## src/rtl/digital_diff_n_if.sv

```systemverilog
// Sample-in / difference-out stream bundle for digital_diff_n.
// The master side feeds samples and accepts results; the slave side is the differencer.
interface digital_diff_n_if #(
    parameter int WIDTH = 8
);
    logic signed [WIDTH-1:0] in_data;
    logic                    in_valid;
    logic                    in_ready;
    logic signed [WIDTH-1:0] out_data;
    logic                    out_valid;
    logic                    out_ready;
    logic                    out_ovf;

    modport master (
        output in_data, in_valid, out_ready,
        input  in_ready, out_data, out_valid, out_ovf
    );

    modport slave (
        input  in_data, in_valid, out_ready,
        output in_ready, out_data, out_valid, out_ovf
    );
endinterface

```

## src/rtl/digital_diff_n.sv

```systemverilog
// Lag-N differencer: out = x[n] - x[n-LAG] over accepted samples, one-cycle latency.
// DIGITAL_DIFF_SAT_EN selects saturating output; otherwise the result wraps.
module digital_diff_n #(
    parameter int WIDTH = 8,
    parameter int LAG   = 1
) (
    input  logic             clk,
    input  logic             rst,
    input  logic             clr,
    digital_diff_n_if.slave  s,
    output logic             warm
);
    localparam int              CNT_W    = $clog2(LAG + 1);
    localparam logic [CNT_W-1:0] CNT_FULL = CNT_W'(LAG);

    logic signed [WIDTH-1:0] hist_p0 [LAG];
    logic [CNT_W-1:0]        cnt_p0;
    logic signed [WIDTH-1:0] data_p1;
    logic                    ovf_p1;
    logic                    vld_p1;
    logic                    accept;
    logic signed [WIDTH:0]   diff;

    // The extra bit holds the exact difference; a mismatch between the top two bits means it does not fit.
    function automatic logic diff_ovf(input logic signed [WIDTH:0] d);
        return d[WIDTH] != d[WIDTH-1];
    endfunction

    function automatic logic signed [WIDTH-1:0] diff_fit(input logic signed [WIDTH:0] d);
`ifdef DIGITAL_DIFF_SAT_EN
        if (diff_ovf(d))
            return d[WIDTH] ? {1'b1, {(WIDTH-1){1'b0}}} : {1'b0, {(WIDTH-1){1'b1}}};
        return d[WIDTH-1:0];
`else
        return d[WIDTH-1:0];
`endif
    endfunction

    assign s.in_ready = !clr && (!vld_p1 || s.out_ready);
    assign accept     = s.in_valid && s.in_ready;
    assign warm       = (cnt_p0 == CNT_FULL);
    assign diff       = $signed({s.in_data[WIDTH-1], s.in_data})
                      - $signed({hist_p0[LAG-1][WIDTH-1], hist_p0[LAG-1]});

    // Stage p0: history shift register and warm-up counter
    always_ff @(posedge clk or negedge rst) begin
        if (!rst) begin
            for (int i = 0; i < LAG; i++) hist_p0[i] <= '0;
            cnt_p0 <= '0;
        end else if (clr) begin
            for (int i = 0; i < LAG; i++) hist_p0[i] <= '0;
            cnt_p0 <= '0;
        end else if (accept) begin
            for (int i = LAG - 1; i > 0; i--) hist_p0[i] <= hist_p0[i-1];
            hist_p0[0] <= s.in_data;
            if (!warm) cnt_p0 <= cnt_p0 + CNT_W'(1);
        end
    end

    // Stage p1: registered difference with output handshake
    always_ff @(posedge clk or negedge rst) begin
        if (!rst) begin
            data_p1 <= '0;
            ovf_p1  <= 1'b0;
            vld_p1  <= 1'b0;
        end else if (clr) begin
            vld_p1  <= 1'b0;
        end else if (accept && warm) begin
            data_p1 <= diff_fit(diff);
            ovf_p1  <= diff_ovf(diff);
            vld_p1  <= 1'b1;
        end else if (s.out_ready) begin
            vld_p1  <= 1'b0;
        end
    end

    assign s.out_data  = data_p1;
    assign s.out_ovf   = ovf_p1;
    assign s.out_valid = vld_p1;
endmodule
```

## src/flat_wrapper.sv

```systemverilog
// flat-port wrapper written by rule: the top's interface ports become plain ports
module digital_diff_n_flat 
#(
    parameter int WIDTH = 8,
    parameter int LAG   = 1
)
  (clk, rst, clr, warm, s_in_data, s_in_valid, s_out_ready, s_in_ready, s_out_data, s_out_valid, s_out_ovf);
  digital_diff_n_if #(.WIDTH(WIDTH)) s_i ();
  input  logic clk;
  input  logic rst;
  input  logic clr;
  output logic warm;
  input wire logic [$bits(s_i.in_data)-1:0] s_in_data;
  input wire logic [$bits(s_i.in_valid)-1:0] s_in_valid;
  input wire logic [$bits(s_i.out_ready)-1:0] s_out_ready;
  output wire logic [$bits(s_i.in_ready)-1:0] s_in_ready;
  output wire logic [$bits(s_i.out_data)-1:0] s_out_data;
  output wire logic [$bits(s_i.out_valid)-1:0] s_out_valid;
  output wire logic [$bits(s_i.out_ovf)-1:0] s_out_ovf;
  assign s_i.in_data = s_in_data;
  assign s_i.in_valid = s_in_valid;
  assign s_i.out_ready = s_out_ready;
  assign s_in_ready = s_i.in_ready;
  assign s_out_data = s_i.out_data;
  assign s_out_valid = s_i.out_valid;
  assign s_out_ovf = s_i.out_ovf;
  digital_diff_n #(.WIDTH(WIDTH), .LAG(LAG)) u_core (.clk(clk), .rst(rst), .clr(clr), .s(s_i), .warm(warm));
endmodule
```

## config.mk

```make
export PLATFORM = asap7
export DESIGN_NAME = digital_diff_n_flat
export DESIGN_NICKNAME = d
export VERILOG_FILES = /design/src/rtl/digital_diff_n_if.sv /design/src/rtl/digital_diff_n.sv /design/src/flat_wrapper.sv
export SDC_FILE = /design/constraint.sdc
export NUM_CORES = 1
export LEC_CHECK = 0
export BUFFER_PORTS_ARGS = -buffer_cell BUFx2_ASAP7_75t_R
export CAP_MARGIN = 5
export CORE_ASPECT_RATIO = 1.2
export CORE_MARGIN = 1.5
export CORE_UTILIZATION = 45
export CORNER = BC
export CTS_BUF_LIST = BUFx8_ASAP7_75t_R
export DETAILED_ROUTE_END_ITERATION = 7
export PLACE_DENSITY = 0.66
export REMOVE_ABC_BUFFERS = 1
export SLEW_MARGIN = 20
export SYNTH_ARGS = -nofsm -noshare
export SYNTH_HDL_FRONTEND = slang
export SYNTH_SLANG_ARGS = --single-unit
```

## constraint.sdc

```tcl
# times in ps, capacitances in fF
create_clock -name clk -period 280 [get_ports clk]
set_input_delay 28 -clock clk [delete_from_list [all_inputs] [get_ports clk]]
set_output_delay 28 -clock clk [all_outputs]
set_load 1 [all_outputs]
```

==> results of run 1 <==
-- worst reg2reg max path, stage by stage (launching register included) --
cell         delay, ps
DFFASRHQNx1         57
AO221x1             34
AO221x1             22
AND3x1              20
AO221x2             22
FAx1                41
XNOR2x2             27
AND2x2              14
AO21x1              11
-- metrics by stage --
stage / utilization (%) / power (mW) / instances / setup slack, ps
after floorplan: - / 0.231 / 142 / 16.8
after global placement: 54.8 / 0.273 / 222 / 26.8
after detailed placement: 54.8 / 0.275 / 222 / 20.2
after CTS: 56.2 / 0.359 / 226 / 19.8
after global routing: 56.2 / 0.368 / 226 / 13.8
final: 56.2 / 0.355 / 226 / 20.1
-- layout by cell type, fill, tap and decap left out, types with 4 or more instances in the layout --
| master | netlist | routed |
|---|---|---|
| OA21x2 | 14 | 14 |
| BUFx3 | 2 | 4 |
| OAI21x1 | 10 | 10 |
| AO21x1 | 7 | 7 |
| INVx1 | 18 | 19 |
| TIEHIx1 | 1 | 19 |
| OR2x2 | 4 | 4 |
| DFFASRHQNx1 | 19 | 19 |
| BUFx2 | 0 | 24 |
| XNOR2x2 | 7 | 7 |
| AO221x1 | 7 | 7 |
| AND2x2 | 9 | 9 |
-- report_power, final --
part           internal [mW]  switching (mW)
combinational         0.0815          0.0623
sequential             0.114          0.0138
clock                 0.0494          0.0335
-- cell type report --
| class | count | area (µm²) |
|---|---|---|
| Fill cell | 242 | 18.3 |
| Multi-Input combinational cell | 86 | 10.4 |
| Sequential cell | 19 | 7.20 |
| Timing Repair Buffer | 28 | 2.10 |
| Tap cell | 52 | 1.52 |
| Tie cell | 19 | 0.831 |
| Inverter | 18 | 0.787 |
| Clock buffer | 3 | 0.525 |
| Clock inverter | 1 | 0.0437 |
-- routing by layer --
layer  vias to the layer above  routed length, µm  track usage [%]
M1                         516                  -                -
M2                         750                124             9.72
M3                          62                174             9.87
M4                          19                 26             1.42
M5                           0                 14             1.81
M6                           0                  0                0
M7                           -                  0                0
-- registers in the layout, summed over array words and instances, names as in the netlist --
| signal | cells |
|---|---|
| u_core.hist_p0 | 8 |
| u_core.s.out_data | 8 |
| u_core.s.out_ovf | 1 |
| u_core.s.out_valid | 1 |
| u_core.warm | 1 |
-- worst paths after layout --
kind	startpoint	end	slack [ps]	cells after the start
setup / recovery	u_core.hist_p0[4]	u_core.s.out_ovf	20	8
hold / removal	rst	u_core.s.out_data[2]	3	1
setup reg to reg	u_core.hist_p0[4]	u_core.s.out_ovf	20	8
hold reg to reg	u_core.warm	u_core.warm	41	1
max in group asynchronous	rst	u_core.hist_p0[5]	267	1
min in group clk	s_in_data[7]	u_core.hist_p0[7]	9	2
-- logic make-up (layout without fill, tap and decap cells) --
| kind of cell | Yosys count | count (layout) | share of synthesized area (%) |
|---|---|---|---|
| AOI/OAI and AO/OA | 47 | 47 | 30.3 |
| buffers and inverters | 25 | 50 | 8.46 |
| and+or+nand+nor | 24 | 24 | 11.2 |
| DFF | 19 | 19 | 37.3 |
| xor gates and xnor gates | 10 | 10 | 8.38 |
| adders and majority gates | 5 | 5 | 4.15 |
| other | 1 | 19 | 0.227 |
==> results_dict.tcl, run 1 <==
set metrics [dict create \
    outcome "completed" \
    synthesis.area_um2 19.3 \
    clkSinkCount 19 \
    tightest_slew_ps 129 \
    cp.arrival_ps 281 \
    timing.hold.ws_ps 2.52 \
    port_buffers 24 \
    cp-end-kind "flop" \
    cts_setup_buffers 0 \
    setup_viol 0 \
    crit_type "flop to flop" \
    vias 1347 \
    drc 0 \
    rsz0062_at_grt "false" \
    grt.total_usage_pct 4.71 \
    yosys-top-cells-area "DFFASRHQNx1, OA21x2, OAI21x1" \
    fin_area_um2 23.4 \
    syn_avg_cell_area_um2 0.147 \
    crit_path_frequent_cell "AO221x1" \
    die-width_um 8.98 \
    antennaDiodeCount 0 \
    synth-main-ff-cell "DFFASRHQNx1" \
    clkSlewWorstSetupHoldPaths_ps 11 \
    cts_made_buffers 3 \
    period_minus_slack_ps 260 \
    grt_start_max_net_pins 20 \
    ys_types 29 \
    hold_buffers 0 \
    cts_tree "done" \
    cts_resized 0 \
    path_max_fanout 7 \
    max-slew-margin-rel_pct 59.6 \
    place.detailed.hpwl_um 270 \
    period_share_pct 92.8 \
    grt_pass1_vias 1261 \
    p_per_area_nw_per_um2 15100 \
    rows 26 \
    initial_core_util_pct 46.3 \
    slew_violations 0 \
    hold_path_class "input port to asynchronous set/reset pin" \
    yosysTopAreaCell "DFFASRHQNx1" \
    synthArstFlopShare_pct 100 \
    hold_viol 0 \
    critPathBufInv 0 \
    wire_per_inst_um 1.50 \
    worst_ep_required_time_ps 301 \
    tns_ps 0 \
    maxCapViolCount 0 \
    h-tree-depth 1 \
    die_h_um 10.2 \
    drt_iter0_markers 16 \
    ys_seq_elements 19 \
    fmax_mhz 3850 \
    clockBufferDepth 2 \
    routed_wl_um 340 \
    root_buffer "BUFx8" \
    yosysMostFrequentCell "DFFASRHQNx1" \
    layout.nets 190 \
    layout-drive-gt1-share_pct 42.5 \
    routed_via_density 5.96 \
    ys_seq_area_share_pct 37.3 \
    slowest_stage "DFFASRHQNx1" \
    worstSetupStartpointType "flop" \
    core_area_um2 41.7 \
    place_area_um2 22.9 \
    crit_chain "AO221x1 > AO221x1 > AND3x1 > AO221x2 > FAx1 > XNOR2x2 > AND2x2 > AO21x1" \
    ys_top_cells_by_count "DFFASRHQNx1, INVx1, OA21x2" \
    synth_top_area_share_pct 37.3 \
    yosys_warnings 1 \
    area_growth_pct 21.4 \
    design.portCount 25 \
    drtAntennaViolNets 0 \
    overflow 0 \
    grt_pass1_wl_um 554 \
    crit_family "compound AO/OA/AOI/OAI gates" \
    die-area_um2 91.3 \
    total_leakage_power_nw 11.2 \
    drtPass1Iterations 2 \
    synthCells 131 \
    clk_latency_ps 34 \
    worst_clock_skew_ps 1.22 \
    vdd_drop_max_mv 2.94 \
    gp_congestion 0.487 \
    max_stage_delay_ps 57 \
]
No activity file was read; power rests on OpenSTA's default activity.
==> run 2: changes to the inputs <==
--- a/config.mk
+++ b/config.mk
@@ -9,11 +9,11 @@
 export CAP_MARGIN = 5
 export CORE_ASPECT_RATIO = 1.2
 export CORE_MARGIN = 1.5
-export CORE_UTILIZATION = 45
+export CORE_UTILIZATION = 36
 export CORNER = BC
 export CTS_BUF_LIST = BUFx8_ASAP7_75t_R
 export DETAILED_ROUTE_END_ITERATION = 7
-export PLACE_DENSITY = 0.66
+export PLACE_DENSITY = 0.62
 export REMOVE_ABC_BUFFERS = 1
 export SLEW_MARGIN = 20
 export SYNTH_ARGS = -nofsm -noshare
==> results_dict.tcl, run 2 (same netlist as run 1, synthesis figures left out) <==
set metrics [dict create \
    outcome "completed" \
    total_leakage_power_nw 11.2 \
    cts_setup_buffers 0 \
    place.detailed.hpwl_um 280 \
    die_h_um 11.0 \
    p_per_area_nw_per_um2 15100 \
    max_stage_delay_ps 57 \
    root_buffer "BUFx8" \
    port_buffers 24 \
    hold_buffers 0 \
    fillers 282 \
    routed_via_density 5.69 \
    pre_cts_ws_ps 22.0 \
    vias 1319 \
    cts_resized 0 \
    clkSlewWorstSetupHoldPaths_ps 11 \
    crit_path_frequent_cell "AO221x1" \
    antennaDiodeCount 0 \
    cp.arrival_ps 282 \
    worst_clock_skew_ps 1.13 \
    setup_viol 0 \
    grt_pass1_vias 1296 \
    maxCapViolCount 0 \
    design.portCount 25 \
    drt_iter0_markers 98 \
    cts_tree "done" \
    slew_violations 0 \
    period_minus_slack_ps 260 \
    drt-m2-wl_um 115 \
    mostFrequentLayoutCells "BUFx2, INVx1, DFFASRHQNx1, TIEHIx1, OA21x2" \
    period_share_pct 93.0 \
    cts_made_buffers 3 \
    fin_ws_ps 19.6 \
    final_common_cell "BUFx2" \
    cp-end-kind "flop" \
    rr_startpoint "u_core.hist_p0[4]" \
    wl_m4_um 22 \
    wire_per_inst_um 1.50 \
    h-tree-depth 1 \
    max-slew-margin-rel_pct 59.2 \
    drc 0 \
    clkSinkCount 19 \
    worst_ep_required_time_ps 301 \
    die-width_um 9.68 \
    crit_family "compound AO/OA/AOI/OAI gates" \
    critPathBufInv 0 \
    grt.total_usage_pct 4.20 \
    slowest_stage "DFFASRHQNx1" \
    grt_start_max_net_pins 20 \
    rsz0062_at_grt "false" \
    drtAntennaViolNets 0 \
    tns_ps 0 \
    crit_chain "AO221x1 > AO221x1 > AND3x1 > AO221x2 > FAx1 > XNOR2x2 > AND2x2 > AO21x1" \
    drtPass1Iterations 3 \
    rows 29 \
    routed_wl_um 349 \
    crit_start "u_core.hist_p0[4]" \
    hold_path_class "input port to asynchronous set/reset pin" \
    overflow 0 \
    hold_viol 0 \
    die-area_um2 107 \
    gp_congestion 0.484 \
    clockBufferDepth 2 \
    route.m3.wl_um 186 \
    core_area_um2 52.0 \
    area_growth_pct 22.3 \
    layout.nets 190 \
    vdd_drop_max_mv 2.93 \
    path_max_fanout 7 \
    layout-drive-gt1-share_pct 42.5 \
    tightest_slew_ps 131 \
    worstSetupStartpointType "flop" \
    crit_type "flop to flop" \
    clk_latency_ps 34 \
    initial_core_util_pct 37.1 \
    grt_pass1_wl_um 581 \
    fmax_mhz 3840 \
]
run 2: cell counts in the layout (fill, tap and decap cells not counted):
Identical to the previous run, type by type.
run 2: worst paths after layout:
path / endpoint / slack (ps) / depth (start not counted)
setup / recovery: u_core.s.out_ovf / 20 / 8
hold / removal: u_core.s.out_data[7] / 2 / 1
setup reg to reg: u_core.s.out_ovf / 20 / 8
hold reg to reg: u_core.warm / 41 / 1
max in group asynchronous: u_core.hist_p0[0] / 267 / 1
min in group clk: u_core.hist_p0[7] / 10 / 2
run 2: area by class of cell:
class / instances / area, µm² / area share [%]
multi-input combinational: 86 / 10.4 / 44.2
clock buffer: 3 / 0.525 / 2.22
clock inverter: 1 / 0.0437 / 0.185
timing repair buffer: 28 / 2.10 / 8.89
inverter: 18 / 0.787 / 3.34
sequential: 19 / 7.20 / 30.5
tap: 58 / 1.69 / 7.16
tie: 19 / 0.831 / 3.52
run 2: worst register-to-register path, delay by kind of cell, from the launching register on:
kind	cells	stage delay, ps
simple gates	2	34
fa+ha+maj	1	42
compound gates	4	88
xor+xnor	1	27
flops	1	57
run 2: metrics by stage:
| stage | instances | power (mW) | util (%) | instance area (µm²) | hold WS (ps) |
|---|---|---|---|---|---|
| after floorplan | 142 | 0.231 | - | 19.2 | 11.1 |
| after CTS | 232 | 0.359 | 45.4 | 23.6 | 2.37 |
| after global placement | 228 | 0.274 | 44.3 | 23.0 | 37.2 |
| final | 232 | 0.355 | 45.4 | 23.6 | 1.71 |
| after detailed placement | 228 | 0.275 | 44.3 | 23.0 | 37.9 |
| after global routing | 232 | 0.370 | 45.4 | 23.6 | 2.21 |
run 2: per-layer routing:
layer / vias up / share of wire [%] / track usage [%]
M1: 516 / - / -
M2: 728 / 33 / 7.53
M3: 54 / 53 / 8.98
M4: 21 / 6.3 / 1.22
M5: 0 / 7.4 / 2.63
M6: 0 / 0 / 0
M7: - / 0 / 0
run 2: report_power, final:
group / internal (mW) / total (mW) / switching (mW)
Sequential: 0.114 / 0.127 / 0.0133
Clock: 0.0495 / 0.0836 / 0.0342
Combinational: 0.0815 / 0.144 / 0.0629
==> run 3: changes to the inputs <==
--- a/config.mk
+++ b/config.mk
@@ -13,6 +13,7 @@
 export CORNER = BC
 export CTS_BUF_LIST = BUFx8_ASAP7_75t_R
 export DETAILED_ROUTE_END_ITERATION = 7
+export HOLD_SLACK_MARGIN = 12.0
 export PLACE_DENSITY = 0.62
 export REMOVE_ABC_BUFFERS = 1
 export SLEW_MARGIN = 20
==> constraint.sdc (replaced) <==
# times in ps, capacitances in fF
create_clock -name clk -period 280 [get_ports clk]
set_input_delay 42 -clock clk [delete_from_list [all_inputs] [get_ports clk]]
set_output_delay 42 -clock clk [all_outputs]
set_load 1 [all_outputs]
==> results_dict.tcl, run 3 (same netlist as run 1, synthesis figures left out) <==
set metrics [dict create \
    outcome "completed" \
    worst_ep_required_time_ps 301 \
    port_buffers 24 \
    h-tree-depth 1 \
    p_clk_share_pct 23.4 \
    layout.nets 189 \
    grt_pass1_wl_um 573 \
    drt_iter0_markers 38 \
    place.detailed.hpwl_um 274 \
    clockBufferDepth 2 \
    crit_family "compound AO/OA/AOI/OAI gates" \
    gp_congestion 0.486 \
    layout-drive-gt1-share_pct 42.2 \
    core_area_um2 52.0 \
    tns_ps 0 \
    rows 29 \
    p_per_area_nw_per_um2 15100 \
    clk_latency_ps 34 \
    grt_pass1_vias 1262 \
    cts_made_buffers 3 \
    fmax_mhz 3740 \
    hold_viol 0 \
    worstSetupStartpointType "flop" \
    setup_viol 0 \
    slowest_stage "DFFASRHQNx1" \
    die-width_um 9.68 \
    cts_setup_buffers 0 \
    antennaDiodeCount 0 \
    tightest_slew_ps 132 \
    pre_cts_ws_ps 12.7 \
    critPathBufInv 0 \
    seqPwrFrac_pct 36.2 \
    clkSlewWorstSetupHoldPaths_ps 12 \
    worst_clock_skew_ps 1.92 \
    period_share_pct 95.5 \
    drtAntennaViolNets 0 \
    swShare_pct 31.0 \
    design.portCount 25 \
    drc 0 \
    internal-power_mw 0.244 \
    initial_core_util_pct 37.1 \
    grt.total_usage_pct 4.09 \
    slew_violations 0 \
    hold_path_class "input port to asynchronous set/reset pin" \
    die_h_um 11.0 \
    drtPass1Iterations 4 \
    cts_tree "done" \
    vdd_drop_max_mv 2.96 \
    crit_type "flop to flop" \
    wire_per_inst_um 1.48 \
    die-area_um2 107 \
    total_leakage_power_nw 11.1 \
    grt_start_max_net_pins 20 \
    routed_wl_um 341 \
    rsz0062_at_grt "false" \
    clkSinkCount 19 \
    vias 1284 \
    max-slew-margin-rel_pct 58.8 \
    combPwrFrac_pct 40.4 \
    cts_resized 0 \
    max_stage_delay_ps 55 \
    crit_chain "OR3x1 > AO221x1 > AND3x1 > AO221x2 > FAx1 > XNOR2x2 > AND2x2 > AO21x1" \
    cp-end-kind "flop" \
    cp.arrival_ps 288 \
    root_buffer "BUFx8" \
    p_switching_mw 0.110 \
    maxCapViolCount 0 \
    mostFrequentLayoutCells "BUFx2, INVx1, DFFASRHQNx1, TIEHIx1, OA21x2" \
    fin_ws_ps 12.7 \
    path_max_fanout 5 \
    period_minus_slack_ps 267 \
    overflow 0 \
    hold_buffers 0 \
    area_growth_pct 21.8 \
    routed_via_density 5.56 \
    final_common_cell "BUFx2" \
]
==> run 3: changes by cell type in the layout (fill, tap and decap cells not counted) <==
cell   previous run  this run
BUFx3             4         3
==> run 3: final timing paths <==
path	start	end	slack, ps	cells past startpoint
max	u_core.hist_p0[0]	u_core.s.out_ovf	13	8
min	rst	u_core.s.out_ovf	15	1
max reg2reg	u_core.hist_p0[0]	u_core.s.out_ovf	13	8
min reg2reg	u_core.warm	u_core.warm	41	1
max in group asynchronous	rst	u_core.hist_p0[0]	252	1
min in group clk	s_in_data[7]	u_core.hist_p0[7]	23	2
==> run 3: cell type report <==
cell class,count,area [µm²]
Clock buffer,3,0.525
Clock inverter,1,0.0437
Fill cell,279,28.5
Inverter,18,0.787
Multi-Input combinational cell,86,10.4
Sequential cell,19,7.20
Tap cell,58,1.69
Tie cell,19,0.831
Timing Repair Buffer,27,2.01
==> run 3: metal layers <==
metal  wire length [µm]  track usage, %  part of all wire, %  vias to the layer above
M1                    -               -                    -                      514
M2                  121            8.11                   35                      710
M3                  177            8.52                   52                       41
M4                   20           0.943                  5.9                       19
M5                   22            2.28                  6.5                        0
M6                    0               0                    0                        0
M7                    0               0                    0                        -
==> run 3: metrics by stage <==
stage / std cells / util, % / total power, mW / instance area (µm²) / hold WS, ps
after floorplan: 142 / - / 0.231 / 19.2 / 25.1
after global placement: 227 / 44.1 / 0.273 / 22.9 / 40.0
after detailed placement: 227 / 44.1 / 0.274 / 22.9 / 40.6
after CTS: 231 / 45.2 / 0.357 / 23.5 / 15.7
after global routing: 231 / 45.2 / 0.368 / 23.5 / 15.5
final: 231 / 45.2 / 0.354 / 23.5 / 14.7
==> run 3: power groups by stage <==
stage	Sequential [mW]	Combinational [mW]	Clock, mW
final	0.128	0.143	0.0830
after global routing	0.129	0.151	0.0876
after CTS	0.128	0.145	0.0843
after detailed placement	0.130	0.144	0
after global placement	0.130	0.143	0
after floorplan	0.130	0.101	0
